[src/rtl/uart_rx_pkg.sv]
// Shared definitions for the UART receiver: FSM state codes, legal
// oversampling ratios and the strobe offset past mid-bit.
package uart_rx_pkg;

    typedef enum logic [2:0] {
        IDLE   = 3'd0,
        START  = 3'd1,
        DATA   = 3'd2,
        PARITY = 3'd3,
        STOP   = 3'd4
    } rx_state_e;

    localparam int unsigned PRESCALE_8  = 8;
    localparam int unsigned PRESCALE_16 = 16;
    localparam int unsigned PRESCALE_32 = 32;

    // The majority sampler finishes at P/2+1, so its result is stable here.
    localparam int unsigned STROBE_OFS = 2;

    function automatic int unsigned legal_prescale(input int unsigned p);
        return (p == PRESCALE_8 || p == PRESCALE_16 || p == PRESCALE_32) ? p : PRESCALE_8;
    endfunction

endpackage

[src/rtl/edge_bit_counter.sv]
// Oversample edge counter (wraps at i_edge_max) and data-bit counter.
// Both registered; edge counter held at 0 while disabled.
module edge_bit_counter #(
    parameter int PRESCALE_W = 6,
    parameter int BIT_CNT_W  = 4
) (
    input  logic                  i_clk,
    input  logic                  i_rst,
    input  logic                  i_edge_en,
    input  logic [PRESCALE_W-1:0] i_edge_max,
    input  logic                  i_bit_inc,
    input  logic                  i_bit_clr,
    output logic [PRESCALE_W-1:0] o_edge_cnt,
    output logic                  o_edge_last,
    output logic [BIT_CNT_W-1:0]  o_bit_cnt
);

    logic [PRESCALE_W-1:0] r_edge_cnt;
    logic [BIT_CNT_W-1:0]  r_bit_cnt;
    logic                  w_edge_last;

    assign w_edge_last = i_edge_en && (r_edge_cnt == i_edge_max);

    always_ff @(posedge i_clk) begin
        if (!i_rst) begin
            r_edge_cnt <= '0;
            r_bit_cnt  <= '0;
        end else begin
            if (!i_edge_en || w_edge_last) begin
                r_edge_cnt <= '0;
            end else begin
                r_edge_cnt <= r_edge_cnt + PRESCALE_W'(1);
            end

            if (i_bit_clr) begin
                r_bit_cnt <= '0;
            end else if (i_bit_inc) begin
                r_bit_cnt <= r_bit_cnt + BIT_CNT_W'(1);
            end
        end
    end

    assign o_edge_cnt  = r_edge_cnt;
    assign o_edge_last = w_edge_last;
    assign o_bit_cnt   = r_bit_cnt;

endmodule

[src/rtl/uart_rx_fsm.sv]
// UART receive controller: start detect, bit sequencing, checker windows and
// a single-cycle data_valid at the end of an error-free stop bit.
module uart_rx_fsm
    import uart_rx_pkg::*;
#(
    parameter int DATA_WIDTH = 8,
    parameter int PRESCALE_W = 6,
    parameter int BIT_CNT_W  = 4
) (
    input  logic                  i_clk,
    input  logic                  i_rst,
    input  logic [PRESCALE_W-1:0] i_prescale,
    input  logic                  i_rx_in,
    input  logic                  i_par_en,
    input  logic                  i_strt_glitch,
    input  logic                  i_par_err,
    input  logic                  i_stop_err,
    output logic [PRESCALE_W-1:0] o_edge_cnt,
    output logic [BIT_CNT_W-1:0]  o_bit_cnt,
    output logic                  o_data_samp_en,
    output logic                  o_deser_en,
    output logic                  o_strt_chk_en,
    output logic                  o_par_chk_en,
    output logic                  o_stop_chk_en,
    output logic                  o_data_valid,
    output logic                  o_busy
);

    localparam logic [2:0] ST_IDLE   = IDLE;
    localparam logic [2:0] ST_START  = START;
    localparam logic [2:0] ST_DATA   = DATA;
    localparam logic [2:0] ST_PARITY = PARITY;
    localparam logic [2:0] ST_STOP   = STOP;

    logic [2:0]            r_state;
    logic [PRESCALE_W-1:0] r_prescale;
    logic                  r_par_flag;
    logic                  r_busy;

    logic [PRESCALE_W-1:0] w_edge_cnt;
    logic [PRESCALE_W-1:0] w_edge_max;
    logic [PRESCALE_W-1:0] w_strobe;
    logic [BIT_CNT_W-1:0]  w_bit_cnt;
    logic                  w_last;
    logic                  w_past_strobe;
    logic                  w_bit_final;
    logic                  w_in_data;

    assign w_edge_max    = r_prescale - PRESCALE_W'(1);
    assign w_strobe      = (r_prescale >> 1) + PRESCALE_W'(STROBE_OFS);
    assign w_past_strobe = (w_edge_cnt >= w_strobe);
    assign w_bit_final   = (w_bit_cnt == BIT_CNT_W'(DATA_WIDTH - 1));
    assign w_in_data     = (r_state == ST_DATA);

    edge_bit_counter #(
        .PRESCALE_W (PRESCALE_W),
        .BIT_CNT_W  (BIT_CNT_W)
    ) u_cnt (
        .i_clk       (i_clk),
        .i_rst       (i_rst),
        .i_edge_en   (r_state != ST_IDLE),
        .i_edge_max  (w_edge_max),
        .i_bit_inc   (w_in_data && w_last && !w_bit_final),
        .i_bit_clr   (!w_in_data || (w_last && w_bit_final)),
        .o_edge_cnt  (w_edge_cnt),
        .o_edge_last (w_last),
        .o_bit_cnt   (w_bit_cnt)
    );

    always_ff @(posedge i_clk) begin
        if (!i_rst) begin
            r_state    <= ST_IDLE;
            r_prescale <= PRESCALE_W'(PRESCALE_8);
            r_par_flag <= 1'b0;
            r_busy     <= 1'b0;
        end else begin
            case (r_state)
                ST_IDLE: begin
                    if (!i_rx_in) begin
                        r_state    <= ST_START;
                        r_busy     <= 1'b1;
                        r_prescale <= PRESCALE_W'(legal_prescale(32'(i_prescale)));
                    end
                end
                ST_START: begin
                    if (w_last) begin
                        if (i_strt_glitch) begin
                            r_state <= ST_IDLE;
                            r_busy  <= 1'b0;
                        end else begin
                            r_state <= ST_DATA;
                        end
                    end
                end
                ST_DATA: begin
                    if (w_last && w_bit_final) begin
                        r_state <= i_par_en ? ST_PARITY : ST_STOP;
                    end
                end
                ST_PARITY: begin
                    // The parity checker clears once its window closes, so keep the verdict here.
                    if (w_last) begin
                        r_par_flag <= i_par_err;
                        r_state    <= ST_STOP;
                    end
                end
                ST_STOP: begin
                    if (w_last) begin
                        r_state    <= ST_IDLE;
                        r_busy     <= 1'b0;
                        r_par_flag <= 1'b0;
                    end
                end
                default: begin
                    r_state <= ST_IDLE;
                    r_busy  <= 1'b0;
                end
            endcase
        end
    end

    assign o_edge_cnt     = w_edge_cnt;
    assign o_bit_cnt      = w_bit_cnt;
    assign o_busy         = r_busy;
    assign o_data_samp_en = r_busy;
    assign o_deser_en     = w_in_data && (w_edge_cnt == w_strobe);
    assign o_strt_chk_en  = (r_state == ST_START)  && w_past_strobe;
    assign o_par_chk_en   = (r_state == ST_PARITY) && w_past_strobe;
    assign o_stop_chk_en  = (r_state == ST_STOP)   && w_past_strobe;
    assign o_data_valid   = (r_state == ST_STOP) && w_last && !i_stop_err && !r_par_flag;

endmodule

[config.mk]
export PLATFORM = asap7
export DESIGN_NAME = uart_rx_fsm
export DESIGN_NICKNAME = d
export VERILOG_FILES = /design/src/rtl/uart_rx_pkg.sv /design/src/rtl/edge_bit_counter.sv /design/src/rtl/uart_rx_fsm.sv
export SDC_FILE = /design/constraint.sdc
export NUM_CORES = 1
export LEC_CHECK = 0
export BUFFER_PORTS_ARGS = -buffer_cell BUFx2_ASAP7_75t_R
export CAP_MARGIN = 10
export CORE_AREA = 1 1 7 7.2
export CORNER = BC
export DETAILED_ROUTE_END_ITERATION = 10
export DIE_AREA = 0 0 8 8.2
export PLACE_DENSITY = 0.83
export SYNTH_ARGS = -nofsm -noshare
export SYNTH_HDL_FRONTEND = slang
export SYNTH_HIERARCHICAL = 1
export SYNTH_MINIMUM_KEEP_SIZE = 0
export SYNTH_SLANG_ARGS = --single-unit
[constraint.sdc]
# times in ps, capacitances in fF
create_clock -name i_clk -period 340 [get_ports i_clk]
set_clock_uncertainty 20 [all_clocks]
set_input_delay 34 -clock i_clk [delete_from_list [all_inputs] [get_ports i_clk]]
set_output_delay 34 -clock i_clk [all_outputs]
set_load 1 [all_outputs]
[asap7_excerpts/config.mk]
# From asap7/config.mk (excerpt)
# A value set with ?= is a default, which the design's own settings replace.
export DONT_USE_CELLS          = *x1p*_ASAP7* *xp*_ASAP7*
export DONT_USE_CELLS          += SDF* ICG*
export IO_PLACER_H             ?= M4
export IO_PLACER_V             ?= M5
export MIN_ROUTING_LAYER       ?= M2
export MIN_CLK_ROUTING_LAYER   ?= M4
export MAX_ROUTING_LAYER       ?= M7
[asap7_excerpts/tech.lef]
# From asap7/lef/asap7_tech_1x_201209.lef (excerpt)
LAYER M1
  TYPE ROUTING ;
  DIRECTION VERTICAL ;
  PITCH 0.036 ;
  WIDTH 0.018 ;
END M1
LAYER M2
  TYPE ROUTING ;
  DIRECTION HORIZONTAL ;
  WIDTH 0.018 ;
  PITCH 0.045 0.036 ;
END M2
LAYER M3
  TYPE ROUTING ;
  DIRECTION VERTICAL ;
  PITCH 0.036 ;
  WIDTH 0.018 ;
END M3
LAYER M4
  TYPE ROUTING ;
  DIRECTION HORIZONTAL ;
  PITCH 0.048 ;
  WIDTH 0.024 ;
END M4
LAYER M5
  TYPE ROUTING ;
  DIRECTION VERTICAL ;
  PITCH 0.048 ;
  WIDTH 0.024 ;
END M5
LAYER M6
  TYPE ROUTING ;
  DIRECTION HORIZONTAL ;
  PITCH 0.064 ;
  WIDTH 0.032 ;
END M6
LAYER M7
  TYPE ROUTING ;
  DIRECTION VERTICAL ;
  PITCH 0.064 ;
  WIDTH 0.032 ;
  TYPE ROUTING ;
  DIRECTION VERTICAL ;
END M7
# From asap7/lef/asap7sc7p5t_28_R_1x_220121a.lef (excerpt)
SITE asap7sc7p5t
  CLASS CORE ;
  SIZE 0.054 BY 0.270 ;
END asap7sc7p5t
[asap7_excerpts/setRC.tcl]
# From asap7/setRC.tcl (excerpt)
# Resistance in kohm and capacitance in fF, per um of wire. Final timing uses extracted values instead.
set_layer_rc -layer M2 -resistance 4.62311E-02 -capacitance 1.84542E-01
set_layer_rc -layer M3 -resistance 3.63251E-02 -capacitance 1.53955E-01
set_layer_rc -layer M4 -resistance 2.03083E-02 -capacitance 1.89434E-01
set_layer_rc -layer M5 -resistance 1.93005E-02 -capacitance 1.71593E-01
set_layer_rc -layer M6 -resistance 1.18619E-02 -capacitance 1.76146E-01
set_layer_rc -layer M7 -resistance 1.25311E-02 -capacitance 1.47030E-01
set_wire_rc -signal -resistance 3.23151E-02 -capacitance 1.73323E-01
set_wire_rc -clock -resistance 5.13971E-02 -capacitance 1.44549E-01
[asap7_excerpts/cells.lib]
/* Parts of the Liberty data used for synthesis and timing (excerpt, values as in the source). It
   holds, for a selection of cell families, the type with the most instances after synthesis of the
   first run. Some cells of the worst setup path after layout of the first run are included. Delay
   tables are given for some arcs of that path, cut to the rows and columns near its slews and
   loads. Where several tables fit an arc's edges, the slowest sets its delay; tables that set no
   delay on this path are left out. The other tables are samples, cut to their first index points.
   Units and nominal conditions, the same in each file, are given once. Everything else is left out.
   */
/* asap7/lib/NLDM/asap7sc7p5t_INVBUF_RVT_FF_nldm_220122.lib.gz */
library (asap7sc7p5t_INVBUF_RVT_FF_nldm_211120) {
  delay_model : table_lookup;
  capacitive_load_unit (1,ff);
  leakage_power_unit : "1pW";
  time_unit : "1ps";
  voltage_unit : "1V";
  input_threshold_pct_fall : 50;
  input_threshold_pct_rise : 50;
  nom_temperature : 0;
  nom_voltage : 0.77;
  output_threshold_pct_fall : 50;
  output_threshold_pct_rise : 50;
  slew_lower_threshold_pct_fall : 10;
  slew_lower_threshold_pct_rise : 10;
  slew_upper_threshold_pct_fall : 90;
  slew_upper_threshold_pct_rise : 90;
  operating_conditions (PVT_0P77V_0C) {
    process : 1;
    temperature : 0;
    voltage : 0.77;
  }
  lu_table_template (delay_template_7x7_x1) {
    variable_1 : input_net_transition;
    variable_2 : total_output_net_capacitance;
  }
  power_lut_template (power_template_7x7_x1) {
    variable_1 : input_transition_time;
    variable_2 : total_output_net_capacitance;
  }
  cell (BUFx3_ASAP7_75t_R) {
    area : 0.08748;
    pin (Y) {
      direction : output;
      function : "A";
      max_capacitance : 92.16;
      timing () {
        related_pin : "A";
        timing_sense : positive_unate;
        timing_type : combinational;
        cell_rise (delay_template_7x7_x1) {
          index_1 ("10, 20");
          index_2 ("5.76, 11.52, 23.04");
          values ( \
            "17.6644, 22.9715, 33.2555", \
            "20.3944, 25.6585, 35.9459" \
          );
        }
      }
    }
    pin (A) {
      direction : input;
      capacitance : 0.693513;
    }
  }
  cell (INVx1_ASAP7_75t_R) {
    area : 0.04374;
    leakage_power () {
      value : 32.6162;
    }
    pin (Y) {
      direction : output;
      function : "!A";
      max_capacitance : 46.08;
      timing () {
        related_pin : "A";
        timing_sense : negative_unate;
        timing_type : combinational;
        cell_rise (delay_template_7x7_x1) {
          index_1 ("10, 20, 40");
          index_2 ("1.44, 2.88");
          values ( \
            "8.77241, 12.5882", \
            "11.5546, 16.0743", \
            "15.3862, 21.4407" \
          );
        }
      }
      internal_power () {
        related_pin : "A";
        rise_power (power_template_7x7_x1) {
          index_1 ("5, 10");
          index_2 ("0.72, 1.44, 2.88");
          values ( \
            "0.156114, 0.160783, 0.164614", \
            "0.150311, 0.153121, 0.155965" \
          );
        }
      }
    }
    pin (A) {
      direction : input;
      capacitance : 0.683716;
    }
  }
}
/* asap7/lib/NLDM/asap7sc7p5t_SIMPLE_RVT_FF_nldm_211120.lib.gz */
library (asap7sc7p5t_SIMPLE_RVT_FF_nldm_250407) {
  lu_table_template (delay_template_7x7) {
    variable_1 : input_net_transition;
    variable_2 : total_output_net_capacitance;
  }
  cell (AND2x2_ASAP7_75t_R) {
    area : 0.08748;
    cell_leakage_power : 91.3895;
    leakage_power () {
      value : 91.3895;
    }
    pin (Y) {
      direction : output;
      function : "(A * B)";
      max_capacitance : 92.16;
      timing () {
        related_pin : "B";
        timing_sense : positive_unate;
        timing_type : combinational;
        cell_rise (delay_template_7x7) {
          index_1 ("20, 40, 80");
          index_2 ("1.44, 2.88");
          values ( \
            "18.674, 21.1732", \
            "22.2, 24.7497", \
            "26.787, 29.3834" \
          );
        }
      }
    }
    pin (A) {
      direction : input;
      capacitance : 0.565527;
    }
    pin (B) {
      direction : input;
      capacitance : 0.577011;
    }
  }
  cell (OR4x2_ASAP7_75t_R) {
    area : 0.11664;
    pin (Y) {
      direction : output;
      function : "(A) + (B) + (C) + (D)";
      max_capacitance : 92.16;
      timing () {
        related_pin : "C";
        timing_sense : positive_unate;
        timing_type : combinational;
        cell_fall (delay_template_7x7) {
          index_1 ("5, 10, 20");
          index_2 ("2.88, 5.76, 11.52");
          values ( \
            "34.4198, 39.6615, 48.251", \
            "35.3186, 40.5636, 49.1541", \
            "37.0467, 42.2917, 50.8846" \
          );
        }
      }
    }
    pin (A) {
      direction : input;
      capacitance : 0.656953;
    }
    pin (B) {
      direction : input;
      capacitance : 0.61397;
    }
    pin (C) {
      direction : input;
      capacitance : 0.611683;
    }
    pin (D) {
      direction : input;
      capacitance : 0.629715;
    }
  }
  cell (XNOR2x2_ASAP7_75t_R) {
    area : 0.16038;
    pin (Y) {
      direction : output;
      function : "(A * B) + (!A * !B)";
      max_capacitance : 92.16;
      timing () {
        related_pin : "B";
        timing_sense : non_unate;
        timing_type : combinational;
        cell_rise (delay_template_7x7) {
          index_1 ("5, 10");
          index_2 ("1.44, 2.88, 5.76");
          values ( \
            "20.2804, 22.5535, 26.6155", \
            "21.748, 24.0141, 28.081" \
          );
        }
      }
      timing () {
        related_pin : "B";
        timing_sense : negative_unate;
        timing_type : combinational;
        when : "!A";
        cell_fall (delay_template_7x7) {
          index_1 ("5, 10");
          index_2 ("1.44, 2.88");
          values ( \
            "24.56, 27.1547", \
            "25.7601, 28.3497" \
          );
        }
      }
    }
    pin (A) {
      direction : input;
      capacitance : 1.08224;
    }
    pin (B) {
      direction : input;
      capacitance : 1.01434;
    }
  }
}
/* asap7/lib/NLDM/asap7sc7p5t_SEQ_RVT_FF_nldm_220123.lib */
library (asap7sc7p5t_SEQ_RVT_FF_nldm_220123) {
  lu_table_template (delay_template_7x7) {
    variable_1 : input_net_transition;
    variable_2 : total_output_net_capacitance;
  }
  power_lut_template (passive_power_template_7x1) {
    variable_1 : input_transition_time;
  }
  cell (DFFHQNx1_ASAP7_75t_R) {
    area : 0.2916;
    leakage_power () {
      value : 150.698;
    }
    pin (QN) {
      direction : output;
      function : "IQN";
      max_capacitance : 46.08;
      timing () {
        related_pin : "CLK";
        timing_sense : non_unate;
        timing_type : rising_edge;
        cell_rise (delay_template_7x7) {
          index_1 ("20, 40");
          index_2 ("2.88, 5.76, 11.52");
          values ( \
            "46.6707, 55.7888, 71.7458", \
            "50.3807, 59.4977, 75.4545" \
          );
        }
      }
    }
    pin (CLK) {
      direction : input;
      capacitance : 0.52201;
      internal_power () {
        when : "(!D * !QN)";
        fall_power (passive_power_template_7x1) {
          index_1 ("5, 10");
          values ( \
            "0.729938, 0.724046" \
          );
        }
      }
    }
    pin (D) {
      direction : input;
      capacitance : 0.62135;
    }
    ff (IQN,IQNN) {
      clocked_on : "CLK";
      next_state : "!D";
    }
  }
}
=== Word-level counts from Yosys, hierarchy flattened ===
Cells that the tools add are included.

* Register bits after elaboration: 21
* Input bits: 13
* Output and inout bits: 17
* Word-level logic and storage cells: 76

* Add/subtract/negate cells: 4
* Magnitude comparators: 1
* Equal/unequal tests: 16
* Mux-type cells: 16
* Bitwise logic cells: 3
* Reduce and logical (&&, ||, !) cells: 30

{| class="wikitable"
|+ Operators with widths
! cell !! number
|-
| $mux 3 || 6
|-
| $pmux 3 s5 || 1
|-
| $eq 6x6->1 || 2
|-
| $logic_and 1x1->1 || 11
|-
| $reduce_and 5->1 || 2
|-
| $ne 2x1->1 const B || 4
|-
| $add 5x2->6 const B || 1
|-
| $add 6x1->6 const B || 1
|-
| $eq 3x2->1 const B || 2
|-
| $eq 6x4->1 const B || 1
|-
| $eq 6x5->1 const B || 1
|-
| $eq 6x6->1 const B || 1
|-
| $ge 6x6->1 || 1
|-
| $mux 6 || 1
|-
| $reduce_or 2->1 || 3
|-
| $sub 6x1->6 const B || 1
|-
| $logic_not 1->1 || 5
|-
| $mux 1 || 5
|-
| $add 4x1->4 const B || 1
|-
| $eq 4x3->1 const B || 1
|-
| $logic_or 1x1->1 || 4
|-
| $ne 2x2->1 const B || 2
|-
| $pmux 1 s4 || 1
|-
| $eq 3x1->1 const B || 1
|-
| other kinds (9) || 11
|}

=== Logic depth before layout (Yosys ltp) ===
Gate-level depths: netlist of the first run.

* Depth after elaboration: 6
* Depth in mapped cells: 13
* Depth with buffers taken out: 11

=== By module ===
The synthesis of the first run kept the hierarchy.

{| class="wikitable"
|+ Modules (own cells, without submodules)
! module !! times used !! cells each !! area an instance (um^2) !! seq. area each (um^2)
|-
| uart_rx_fsm || 1 || 100 || 11.329 || 2.333
|-
| edge_bit_counter || 1 || 57 || 7.407 || 2.916
|}

=== Least setup slack after synthesis of the first run ===
Ideal clock, no wire load.

* Kind: register to register
* From: register r_state[2]
* To: register u_cnt.r_bit_cnt[2], in the netlist u_cnt/o_bit_cnt[2]
* Library setup time: 15.0 ps
* Arrival: 292.4 ps
* Required time: 305.0 ps
* Slack: 12.6 ps
* Cell stages (with the launch flop): 14
* Buffers on the path: 2
* Clock period less this slack: 327.4 ps
* Path through: DFFHQNx1 > BUFx4f > AND3x4 > INVx1 > INVx1 > OR4x1 > OR4x2 > INVx1 > BUFx2 > AND4x1 > INVx1 > OR3x1 > XNOR2x2 > AND2x2

* Cells in the longest elaborated chain, start to end: 5
* Elaborated cells between the ends (all ways): 9
* Classes of those cells: eq/ne: 1; reduce/logical: 8

{| class="wikitable"
|+ Ends and longest elaborated chain
! what !! line !! RTL
|-
| from (decl) || uart_rx_fsm.sv:35 || <nowiki>logic [2:0] r_state;</nowiki>
|-
| from (signal assigned) || uart_rx_fsm.sv:97 || <nowiki>r_state <= i_par_en ? ST_PARITY : ST_STOP;</nowiki>
|-
| $reduce_bool 3->1 * || uart_rx_fsm.sv:61 || <nowiki>.i_edge_en (r_state != ST_IDLE),</nowiki>
|-
| $logic_and 1x1->1 * || edge_bit_counter.sv:22 || <nowiki>assign w_edge_last = i_edge_en && (r_edge_cnt == i_edge_max);</nowiki>
|-
| net w_last || uart_rx_fsm.sv:44 || <nowiki>logic w_last;</nowiki>
|-
| $logic_and 1x1->1 || uart_rx_fsm.sv:64 || <nowiki>.i_bit_clr (!w_in_data || (w_last && w_bit_final)),</nowiki>
|-
| $logic_or 1x1->1 || uart_rx_fsm.sv:64 ||
|-
| $reduce_or 2->1 (no source line) || -- ||
|-
| to (signal assigned) || edge_bit_counter.sv:38 || <nowiki>r_bit_cnt <= r_bit_cnt + BIT_CNT_W'(1);</nowiki>
|-
| to (decl) || edge_bit_counter.sv:19 || <nowiki>logic [BIT_CNT_W-1:0] r_bit_cnt;</nowiki>
|}

Mark *: on every way through the listed nets, which the timed path passes. The rest lies on a longest branch.
A chain may end at the register's enable or synchronous reset.

=== Worst setup path after layout of the first run ===
* From: register r_prescale[4]
* To: output o_data_valid

* Cells in the longest elaborated chain, start to end: 6

{| class="wikitable"
|+ Ends and longest elaborated chain
! what !! line !! RTL
|-
| from (decl) || uart_rx_fsm.sv:36 || <nowiki>logic [PRESCALE_W-1:0] r_prescale;</nowiki>
|-
| from (signal assigned) || uart_rx_fsm.sv:73 || <nowiki>r_prescale <= PRESCALE_W'(PRESCALE_8);</nowiki>
|-
| from (signal assigned) || uart_rx_fsm.sv:82 || <nowiki>r_prescale <= PRESCALE_W'(legal_prescale(32'(i_prescale)));</nowiki>
|-
| $sub 6x1->6 || uart_rx_fsm.sv:49 || <nowiki>assign w_edge_max = r_prescale - PRESCALE_W'(1);</nowiki>
|-
| net w_edge_max[5] || uart_rx_fsm.sv:41 || <nowiki>logic [PRESCALE_W-1:0] w_edge_max;</nowiki>
|-
| $eq 6x6->1 || edge_bit_counter.sv:22 ||
|-
| $logic_and 1x1->1 || edge_bit_counter.sv:22 ||
|-
| net w_last || uart_rx_fsm.sv:44 ||
|-
| $logic_and 1x1->1 (3 in series) || uart_rx_fsm.sv:130 || <nowiki>assign o_data_valid = (r_state == ST_STOP) && w_last && !i_stop_err && !r_par_flag;</nowiki>
|-
| to (decl) || uart_rx_fsm.sv:25 || <nowiki>output logic o_data_valid,</nowiki>
|}

The timed path passes the listed nets, and every way through them passes these cells.

=== Use of the excerpt's cells after synthesis of the first run ===
{| class="wikitable"
|+ Instances and area
! library cell !! number !! area (um^2)
|-
| INVx1 || 29 || 1.268
|-
| DFFHQNx1 || 18 || 5.249
|-
| AND2x2 || 9 || 0.787
|-
| XNOR2x2 || 8 || 1.283
|-
| OR4x2 || 1 || 0.117
|-
| other types (28) || 92 || 10.031
|-
| all cells || 157 || 18.735
|}

=== Worst setup path after layout of the first run, arc by arc ===
Extracted parasitics: loads include the wires, and delays are computed at the effective capacitance, not at the whole load.

* Kind: register to output
* Clock arrival at the launching flip-flop: 32.1 ps

{| class="wikitable"
|+ Arc by arc
! library cell !! arc !! edge in and out !! wire delay to the input (ps) !! input slew (ps) !! output load (fF) !! arc delay (ps) !! arrival at the output (ps)
|-
| DFFHQNx1 || CLK->QN || rise->rise || 0.0 || 21.1 || 5.49 || 54.8 || 86.9
|-
| AND2x2 || B->Y || rise->rise || 0.3 || 41.6 || 1.18 || 21.9 || 109.1
|-
| XNOR2x2 || B->Y || rise->rise || 0.1 || 8.4 || 1.16 || 20.8 || 130.1
|-
| XNOR2x2 || B->Y || rise->fall || 0.1 || 8.3 || 0.98 || 24.5 || 154.7
|-
| OR4x2 || C->Y || fall->fall || 0.1 || 7.8 || 4.60 || 37.9 || 192.7
|-
| INVx1 || A->Y || fall->rise || 0.4 || 21.4 || 1.63 || 12.3 || 205.4
|-
| BUFx3 || A->Y || rise->rise || 0.2 || 15.4 || 7.77 || 20.7 || 226.3
|-
| AND4x1 || B->Y || rise->rise || 0.8 || 19.6 || 0.74 || 23.2 || 250.3
|-
| BUFx2 || A->Y || rise->rise || 0.1 || 10.6 || 1.19 || 14.1 || 264.4
|}

* Arrival: 264.5 ps
* Required time: 286.0 ps
* Slack: 21.5 ps

==> results of run 1 <==
-- cells in the mapped netlist --
| master | number |
|---|---|
| AO22x1 | 1 |
| OAI21x1 | 4 |
| OA211x2 | 3 |
| OR4x1 | 7 |
| OR3x1 | 8 |
| AOI21x1 | 4 |
| XNOR2x1 | 4 |
| AND3x4 | 1 |
| AOI221x1 | 1 |
| AO21x2 | 1 |
| AND5x1 | 6 |
| INVx1 | 29 |
| OR4x2 | 1 |
| DFFHQNx1 | 18 |
| INVx2 | 1 |
| BUFx4f | 2 |
| AND2x2 | 9 |
| XOR2x2 | 1 |
| AO21x1 | 7 |
| AND4x1 | 7 |
| AND4x2 | 4 |
| AOI22x1 | 1 |
| TIEHIx1 | 1 |
| AND3x1 | 6 |
| OR2x2 | 2 |
| NAND2x1 | 9 |
| XNOR2x2 | 8 |
| OA21x2 | 4 |
| BUFx2 | 2 |
| INVx4 | 1 |
| OA31x2 | 2 |
| OA22x2 | 1 |
| BUFx6f | 1 |
-- per-layer routing --
metal	wire length [um]	share of wire [%]	vias to the layer above	GRT usage (%)
M5	17	4.8	0	2.51
M2	122	34	768	13.7
M7	0	0	-	0
M1	-	-	604	-
M4	27	7.6	17	1.47
M6	0	0	0	0
M3	189	53	89	15.9
-- kinds of logic (layout without fill, tap and decap cells) --
kind of cell	after synthesis	after routing	share of synthesized area (%)
and+or+nand+nor	60	60	31.4
other	1	3	0.233
AOI/OAI and AO/OA	29	29	18.5
xor gates and xnor gates	13	13	11.4
buffers and inverters	36	69	10.4
DFF	18	18	28.0
-- flip-flops by register name (all words and copies together), names as in the netlist --
register and flops:
o_busy 1, u_cnt/o_bit_cnt 4, u_cnt/o_edge_cnt 6, r_prescale 3, r_state 3, r_par_flag 1
-- worst min-delay path by stage --
| stage | from | endpoint | cells past startpoint |
|---|---|---|---|
| after floorplan | i_rst | r_par_flag | 1 |
| after global placement | u_cnt/o_bit_cnt[3] | u_cnt/o_bit_cnt[3] | 2 |
| after detailed placement | u_cnt/o_bit_cnt[3] | u_cnt/o_bit_cnt[3] | 2 |
| after CTS | i_prescale[4] | r_prescale[5] | 3 |
| after global routing | i_prescale[5] | r_prescale[4] | 3 |
| final | i_prescale[5] | r_prescale[4] | 3 |
-- report_power, final --
group	leakage (nW)	switching (mW)	total (mW)	internal [mW]
clock	0.130	0.0236	0.0357	0.0121
sequential	2.92	0.00224	0.0857	0.0835
combinational	11.7	0.0244	0.0479	0.0235
total	14.7	0.0503	0.169	0.119
-- metrics by stage --
stage	cells	instance area (sq um)	power (mW)	utilization, %	setup WS (ps)
2_1_floorplan	159	18.8	0.127	-	12.6
3_3_place_gp	232	22.1	0.136	62.7	38.8
3_5_place_dp	232	22.1	0.137	62.7	35.3
4_1_cts	235	22.4	0.170	63.3	21.5
5_1_grt	236	22.4	0.174	63.6	12.8
6_report	236	22.4	0.169	63.6	21.5
-- cell type report --
class                      instances  area [sq um]  share of cell area (%)
timing repair buffer              35          2.62                    11.7
inverter                          31          1.41                    6.31
sequential                        18          5.25                    23.4
tap                               44          1.28                    5.72
multi-input combinational        102          11.5                    51.3
tie                                3         0.131                   0.585
clock buffer                       3         0.219                   0.975
-- tightest hold or removal path, cell delays in order --
cell and delay [ps]:
BUFx2 12, OR4x1 13, AOI21x1 7
-- what timing repair did --
item                                   CTS  global route
setup endpoints to repair                0             0
hold buffers                             0             1
endpoints found under the hold margin    0             1
-- placed cells by master (no fill, tap or decap), drive strengths merged, types with 6 or more instances in the layout --
master / netlist / layout
NAND2: 9 / 9
DFFHQN: 18 / 18
AND2: 9 / 9
OR3: 8 / 8
AND5: 6 / 6
AND3: 7 / 7
INV: 31 / 31
OR4: 8 / 8
AND4: 11 / 11
AO21: 8 / 8
BUF: 5 / 38
XNOR2: 12 / 12
==> impl_results.md, run 1 <==
* Outcome: finished clean
* CP Capture Point: o_data_valid
* Vias post-DR at 1,478
* Drt via density at 6.26
* Worst path arrival time at 265 ps
* GRT Util Overall at 6.97%
* Maxcap violations at 0
* FP Rows at 22
* GPL Wtd Cong at 0.496
* Unique cell type count in the Yosys netlist at 33
* VDD IR max at 2540 uV
* Post-synth top area cell: DFFHQNx1
* CP Cell Sequence: AND2x2 > XNOR2x2 > XNOR2x2 > OR4x2 > INVx1 > BUFx3 > AND4x1 > BUFx2
* Worst path depth at 8
* Pwr Density at 7550 nW/um^2
* First-pass GRT wire length at 612 um
* Fill cell count at 210
* Post-synthesis sequential area ratio at 28.0%
* Num Clock Sinks at 18
* Drt first pass iters at 2
* Element type at the critical path start: flip-flop
* Largest buffer count on any clock path at 2
* Clock Latency Late Sink at 33 ps
* Synthesized cell area at 18.7 sq um
* R2R cell count at 10
* CTS tree: built
* Vias in the first global route at 1,474
* Htree depth at 1
* Worst hold path type: in -> reg
* Synthesized area per cell at 0.119 sq um
* CP required at 286 ps
* Die width at 8 um
* Crit-path most repeated cell: XNOR2x2
* Final period util at 93.7%
* Initial Util at 53.1%
* Crit Path Max Fanout at 10
* Mapped Cells at 157
* Reg2reg end: u_cnt/o_bit_cnt[2]
* Setup crit end kind: output pin
* Remaining antenna violation count at 0
* Num CTS Buffers at 3
* Endpoints failing hold at 0
* CTS Root Cell: BUFx2
* Synth warnings at 33
* Synthesis-to-layout area growth at 19.7%
* Fmax at 3.14 GHz
* PortBufs at 29
* Final Max Tran Viols at 0
* Drt drc at 0
* Average wire per standard cell at 1.51 um
* DP Wirelength at 303 um
* Reg2reg start: r_prescale[4]
* Grt ovf at 0
* WS Path Type: reg -> out
* Die area at 65.6 sq um
* Crit path buf inv count at 3
* Synth Register Bits at 18
* Core area at 35.3 sq um
* CP max stage cell: DFFHQNx1
* Final hold slack at 1.04 ps
* Diode count at 0
* Post-Route WL at 357 um
* Share of cells above drive strength 1 at 40.1%
* Post-CTS Setup Bufs at 0
* Die Y at 8.20 um
* Static Leakage at 14.7 nW
* CP delay by family, top: simple AND/OR/NAND/NOR gates
* Final setup fails at 0
* Setup_tns at 0 ps
* CP Launch Point: r_prescale[4]
* CTS clk-pin slew, worst paths at 21 ps
* Worst relative slew slack at 87.0%
* IO Pins at 30
* R2R Setup Slk at 38 ps
* Initial detailed-routing violation count at 3
* Fin crit period at 319 ps
* Area contributors post-synth: DFFHQNx1 (28%), XNOR2x2 (6.8%), INVx1 (6.8%), AND2x2 (4.2%), NAND2x1 (4.2%)
* Synth top area share at 28.0%
* Crit-path max cell delay at 55 ps
* Slew @ Worst Pin at 41.6 ps
* RSZ-0062 raised after global routing: no
* Nets at 207
* Largest net degree at the start of global routing at 15
* Post-CTS resize count at 0
Note: power is estimated with default switching activity, not from simulation.
==> run 2: changes to the inputs <==
--- a/config.mk
+++ b/config.mk
@@ -5,13 +5,14 @@
 export SDC_FILE = /design/constraint.sdc
 export NUM_CORES = 1
 export LEC_CHECK = 0
+export ABC_AREA = 1
 export BUFFER_PORTS_ARGS = -buffer_cell BUFx2_ASAP7_75t_R
 export CAP_MARGIN = 10
-export CORE_AREA = 1 1 7 7.2
+export CORE_AREA = 1 1 5.5 10
 export CORNER = BC
 export DETAILED_ROUTE_END_ITERATION = 10
-export DIE_AREA = 0 0 8 8.2
-export PLACE_DENSITY = 0.83
+export DIE_AREA = 0 0 6.5 11
+export PLACE_DENSITY = 0.84
 export SYNTH_ARGS = -nofsm -noshare
 export SYNTH_HDL_FRONTEND = slang
 export SYNTH_HIERARCHICAL = 1
==> impl_results.md, run 2 <==
* Outcome: finished clean
* Ys flop type: DFFHQNx1
* FP Rows at 33 (+50%)
* Drt first pass iters at 2 (unchanged)
* Element type at the critical path start: flip-flop
* Clock Latency Late Sink at 34 ps (+2 ps)
* Worst path arrival time at 316 ps (+52 ps)
* Synth top cells by count: INVx1 (33), DFFHQNx1 (18), NOR2x1 (18)
* Mapped Cells at 177 (+13%)
* Largest buffer count on any clock path at 2 (unchanged)
* Comb pwr share at 51.0% (+23 points)
* Synth Register Bits at 18 (unchanged)
* Pwr Density at 12,400 nW/um^2 (+64%)
* Post-synth ARST share at 0% (unchanged)
* Total Power at 0.313 mW (+85%)
* Die Y at 11 um (+34%)
* Initial detailed-routing violation count at 4 (+1)
* Final Util at 63.9% (+0.38 points)
* WL M2 at 119 um (-2.5%)
* DP Wirelength at 309 um (+1.8%)
* Worst hold path type: in -> reg
* Vias post-DR at 1,407 (-4.8%)
* Post-Route WL at 352 um (-1.4%)
* M4 routed WL at 30 um (+11%)
* RSZ-0062 raised after global routing: no
* Worst relative slew slack at 80.9% (-6.1 points)
* Maxcap violations at 0 (unchanged)
* Sw frac at 43.4% (+14 points)
* GRT Util Overall at 6.39% (-0.58 points)
* CTS tree: built
* Clk pwr share at 14.6% (-6.5 points)
* CTS Root Cell: BUFx2
* Fill cell count at 237 (+13%)
* Static Leakage at 14.6 nW (-0.83%)
* Post-synthesis sequential area ratio at 24.8% (-3.2 points)
* First-pass GRT wire length at 602 um (-1.6%)
* Largest net degree at the start of global routing at 11 (-4)
* IO Pins at 30 (unchanged)
* CTS clk-pin slew, worst paths at 25 ps (+4 ps)
* Average wire per standard cell at 1.28 um (-16%)
* Fmax at 3.30 GHz (+5.2%)
* Sequential Power Share at 34.4% (-16 points)
* Finished Layout Cells at 276 (+17%)
* Drt via density at 5.10 (-19%)
* Synthesis-to-layout area growth at 19.2%
* Final setup fails at 0 (unchanged)
* Remaining antenna violation count at 0 (unchanged)
* Die width at 6.50 um (-19%)
* Area contributors post-synth: DFFHQNx1 (25%), NOR2x1 (7.4%), INVx1 (6.8%), AOI21x1 (6.6%), OAI21x1 (6.6%)
* Crit Path Max Fanout at 6 (-4)
* Placed insts at 270 (+16%)
* Die area at 71.5 sq um (+9.0%)
* Initial Util at 53.6% (+0.53 points)
* CP delay by family, top: simple AND/OR/NAND/NOR gates
* Synthesized area per cell at 0.120 sq um (+0.16%)
* Core area at 39.5 sq um (+12%)
* Grt ovf at 0 (unchanged)
* PortBufs at 29 (unchanged)
* Final period util at 89.1% (-4.6 points)
* Final hold slack at 1.57 ps (+0.530 ps)
* Final Max Tran Viols at 0 (unchanged)
* Net Sw Power at 0.136 mW (+170%)
* Setup crit end kind: flip-flop
* Post-synth top area cell: DFFHQNx1
* Setup_tns at 0 ps (unchanged)
* Nets at 224 (+8.2%)
* Htree depth at 1 (unchanged)
* Share of cells above drive strength 1 at 32.4% (-7.7 points)
* Int Pwr at 0.177 mW (+49%)
* Slew @ Worst Pin at 61.2 ps (+19.6 ps)
* Crit path buf inv count at 1 (-2)
* Largest register FFs at 6 (unchanged)
* Unique cell type count in the Yosys netlist at 32 (-3.0%)
* Crit-path max cell delay at 58 ps (+3 ps)
* M3 wire len at 191 um (+1.1%)
* Diode count at 0 (unchanged)
* Drt drc at 0 (unchanged)
* Num CTS Buffers at 3 (unchanged)
* CP required at 353 ps (+67 ps)
* Num Clock Sinks at 18 (unchanged)
* Post-CTS Setup Bufs at 0 (unchanged)
* Count leader, synth: INVx1
* Synth top area share at 24.8% (-3.2 points)
* Synthesized cell area at 21.2 sq um (+13%)
* GPL Wtd Cong at 0.524 (+5.5%)
* Crit-path most repeated cell: NOR2x1
* VDD IR max at 4050 uV (+59%)
* Leading cell type in the layout, fill and taps excluded: BUFx2
* Synth warnings at 33 (unchanged)
* WS Path Type: reg -> reg
* Vias in the first global route at 1,449 (-1.7%)
* CP Cell Sequence: NAND2x1 > XOR2x2 > XOR2x2 > NAND3x1 > NOR2x1 > OA211x2 > INVx1 > NOR2x1 > NAND2x1 > NOR2x1 > OAI21x1 > AOI21x1
* Endpoints failing hold at 0 (unchanged)
* Commonest non-fill, non-tap cells in the layout: BUFx2 (34), INVx1 (33), NOR2x1 (18), DFFHQNx1 (18), NAND2x1 (13)
* Fin crit period at 303 ps (-15.7 ps)
* CP max stage cell: DFFHQNx1
[run 2: changes by cell type after synthesis, sizes merged, moves of 8 or more]
cell and change:
AND4 -9, AOI21 +8, INV +9, NOR2 +23, OAI21 +8, OR3 -8
[run 2: power groups by stage]
| stage | Combinational, mW | Sequential (mW) | Clock (mW) |
|---|---|---|---|
| after floorplan | 0.154 | 0.105 | 0 |
| after global placement | 0.158 | 0.111 | 0 |
| after detailed placement | 0.160 | 0.111 | 0 |
| after CTS | 0.161 | 0.108 | 0.0458 |
| after global routing | 0.166 | 0.108 | 0.0483 |
| final | 0.160 | 0.108 | 0.0457 |
[run 2: final cells by class]
class	instances	area [sq um]	area share, %
inverter	40	1.91	7.57
clock buffer	4	0.335	1.33
multi-input combinational	112	13.3	52.7
sequential	18	5.25	20.8
tie	4	0.175	0.694
tap	66	1.92	7.63
timing repair buffer	32	2.35	9.31
[run 2: logic make-up (layout without fill, tap and decap cells)]
logic type	Yosys count	count (layout)	share of synthesized area [%]
AND/OR/NAND/NOR	61	61	32.4
buffers and inverters	46	76	12.2
AO/OA/AOI/OAI	40	40	21.8
flip-flops	18	18	24.8
XOR/XNOR	11	11	8.61
other	1	4	0.207
[run 2: worst paths after layout]
| kind | start | end | slack (ps) | depth (start not counted) |
|---|---|---|---|---|
| worst max-delay path | r_prescale[3] | u_cnt/o_bit_cnt[3] | 37 | 12 |
| worst min-delay path | i_par_en | r_state[1] | 2 | 3 |
| worst max register to register | r_prescale[3] | u_cnt/o_bit_cnt[3] | 37 | 12 |
| worst min register to register | o_busy | o_busy | 27 | 3 |
[run 2: metal layers]
metal  part of all wire [%]  vias to the layer above  track usage, %
M2                       34                      729            12.0
M1                        -                      605               -
M7                        0                        -               0
M3                       54                       61            14.1
M5                      3.1                        0            2.40
M6                        0                        0               0
M4                      8.5                       12            2.19
[run 2: worst reg2reg max path, stage delays in order, from the launching register on]
cell and delay [ps]:
DFFHQNx1 58, NAND2x1 19, XOR2x2 27, XOR2x2 20, NAND3x1 15, NOR2x1 25, OA211x2 39, INVx1 10
NOR2x1 13, NAND2x1 17, NOR2x1 18, OAI21x1 14, AOI21x1 8
[run 2: stage by stage]
step | area (sq um) | setup slack (ps)
2_1_floorplan | 21.3 | 43.5
3_3_place_gp | 24.7 | 38.3
3_5_place_dp | 24.7 | 34.2
4_1_cts | 25.2 | 38.1
5_1_grt | 25.2 | 27.2
6_report | 25.2 | 37.2
[run 2: repair_timing]
item / in CTS / in global routing
endpoints found under the hold margin: 3 / 0
gates resized for setup: 0 / 0
hold buffers: 2 / 0
==> run 3: changes to the inputs <==
--- a/config.mk
+++ b/config.mk
@@ -12,7 +12,7 @@
 export CORNER = BC
 export DETAILED_ROUTE_END_ITERATION = 10
 export DIE_AREA = 0 0 6.5 11
-export PLACE_DENSITY = 0.84
+export PLACE_DENSITY = 0.79
 export SYNTH_ARGS = -nofsm -noshare
 export SYNTH_HDL_FRONTEND = slang
 export SYNTH_HIERARCHICAL = 1
==> impl_results.md, run 3 (same netlist as run 2, synthesis figures left out) <==
* Post-Route WL at 347 um (-1.4%)
* Vias post-DR at 1,382 (-1.8%)
* Worst path arrival time at 318 ps (about the same)
* Die width at 6.50 um (unchanged)
* CP Launch Point: r_prescale[3]
* Leading cell type in the layout, fill and taps excluded: BUFx2
* IO Pins at 30 (unchanged)
* Final Max Tran Viols at 0 (unchanged)
* Core area at 39.5 sq um (unchanged)
* Die Y at 11 um (unchanged)
* WS Path Type: reg -> reg
* Largest register FFs at 6 (unchanged)
* Average wire per standard cell at 1.26 um (-1.4%)
* PortBufs at 29 (unchanged)
* CTS tree: built
* Drt first pass iters at 2 (unchanged)
* CP Capture Point: u_cnt/o_bit_cnt[3]
* Crit Path Max Fanout at 6 (unchanged)
* CP max stage cell: DFFHQNx1
* Element type at the critical path start: flip-flop
* Outcome: finished clean
* Clock Latency Late Sink at 34 ps (about the same)
* Drt via density at 5.01 (-1.8%)
* Crit-path most repeated cell: NOR2x1
* Reg2reg start: r_prescale[3]
* Synthesis-to-layout area growth at 19.2% (unchanged)
* R2R Setup Slk at 36 ps (about the same)
* CTS clk-pin slew, worst paths at 25 ps (about the same)
* Finished Layout Cells at 276 (unchanged)
* Diode count at 0 (unchanged)
* Reg2reg end: u_cnt/o_bit_cnt[3]
* Slew @ Worst Pin at 59.7 ps (-1.51 ps)
* Die area at 71.5 sq um (unchanged)
* Fmax at 3.29 GHz (-0.36%)
* Num CTS Buffers at 3 (unchanged)
* Num Clock Sinks at 18 (unchanged)
* M3 wire len at 188 um (-1.6%)
* Final setup fails at 0 (unchanged)
* DP Wirelength at 303 um (-1.7%)
* RSZ-0062 raised after global routing: no
* Worst relative slew slack at 81.4% (+0.47 points)
* Maxcap violations at 0 (unchanged)
* Setup crit end kind: flip-flop
* CP required at 354 ps (about the same)
* Worst hold path type: in -> reg
* Vias in the first global route at 1,458 (+0.62%)
* FP Rows at 33 (unchanged)
* GRT Util Overall at 6.47% (+0.088 points)
* Pwr Density at 12,400 nW/um^2 (about the same)
* Initial detailed-routing violation count at 16 (+12)
* First-pass GRT wire length at 616 um (+2.3%)
* Nets at 224 (unchanged)
* Fill cell count at 226 (-4.6%)
* Static Leakage at 14.6 nW (unchanged)
* Initial Util at 53.6% (unchanged)
* GPL Wtd Cong at 0.511 (-2.4%)
* Largest buffer count on any clock path at 2 (unchanged)
* R2R cell count at 12 (unchanged)
* CTS Root Cell: BUFx2
* Post-CTS resize count at 0 (unchanged)
* Endpoints failing hold at 0 (unchanged)
* Final period util at 89.4% (+0.32 points)
* Drt drc at 0 (unchanged)
* Commonest non-fill, non-tap cells in the layout: BUFx2 (34), INVx1 (33), NOR2x1 (18), DFFHQNx1 (18), NAND2x1 (13)
* WL M2 at 127 um (+6.7%)
* Grt ovf at 0 (unchanged)
* Largest net degree at the start of global routing at 11 (unchanged)
* Htree depth at 1 (unchanged)
* CP Cell Sequence: NAND2x1 > XOR2x2 > XOR2x2 > NAND3x1 > NOR2x1 > OA211x2 > INVx1 > NOR2x1 > NAND2x1 > NOR2x1 > OAI21x1 > AOI21x1
* M4 routed WL at 24 um (-20%)
* Setup_tns at 0 ps (unchanged)
* VDD IR max at 3670 uV (-9.4%)
* Share of cells above drive strength 1 at 32.4% (unchanged)
* Placed insts at 270 (unchanged)
* Remaining antenna violation count at 0 (unchanged)
* Crit-path max cell delay at 58 ps (about the same)
* Fin crit period at 304 ps (+1.09 ps)
-- run 3: through the flow --
stage | total power, mW | hold WS [ps] | area [sq um] | setup WS, ps | utilization [%]
after CTS | 0.314 | 1.16 | 25.2 | 36.7 | 63.9
after floorplan | 0.259 | 14.0 | 21.3 | 43.5 | -
after global routing | 0.323 | 2.50 | 25.2 | 26.4 | 63.9
after detailed placement | 0.270 | 25.9 | 24.7 | 32.4 | 62.7
after global placement | 0.269 | 24.9 | 24.7 | 37.9 | 62.7
final | 0.313 | 1.28 | 25.2 | 36.1 | 63.9
-- run 3: power by group --
part	internal [mW]	total (mW)	switching [mW]
sequential	0.0942	0.108	0.0136
combinational	0.0637	0.159	0.0953
clock	0.0191	0.0461	0.0270
total	0.177	0.313	0.136
-- run 3: critical path, delay by kind of cell (launching register included) --
family                 cells  cell delay, ps
AO/OA/AOI/OAI              3              60
buffers and inverters      1              10
flip-flops                 1              58
AND/OR/NAND/NOR            6             106
XOR/XNOR                   2              47
-- run 3: final cells by class --
cell class                      instances  area [sq um]  share of cell area (%)
Clock buffer                            4         0.335                    1.33
Inverter                               40          1.91                    7.57
Multi-Input combinational cell        112          13.3                    52.7
Sequential cell                        18          5.25                    20.8
Tap cell                               66          1.92                    7.63
Tie cell                                4         0.175                   0.694
Timing Repair Buffer                   32          2.35                    9.31
-- run 3: worst min-delay path by stage --
stage	from	to	slack [ps]	cells past startpoint
floorplan	i_rst	r_prescale[4]	14	1
global placement	o_busy	o_busy	25	3
detailed placement	o_busy	o_busy	26	3
CTS	i_par_en	r_state[1]	1	3
global route	i_par_en	r_state[1]	3	3
finish	i_par_en	r_state[1]	1	3
-- run 3: layer usage --
metal / track usage, % / part of all wire [%] / vias up
M1: - / - / 605
M2: 13.0 / 37 / 721
M3: 14.5 / 54 / 45
M4: 1.83 / 6.9 / 11
M5: 1.77 / 1.7 / 0
M6: 0 / 0 / 0
M7: 0 / 0 / -
-- run 3: what timing repair did --
action,4_1_cts,5_1_grt
endpoints found under the hold margin,3,0
endpoints found under the setup margin,0,0
hold buffers,2,0
setup buffers,0,0
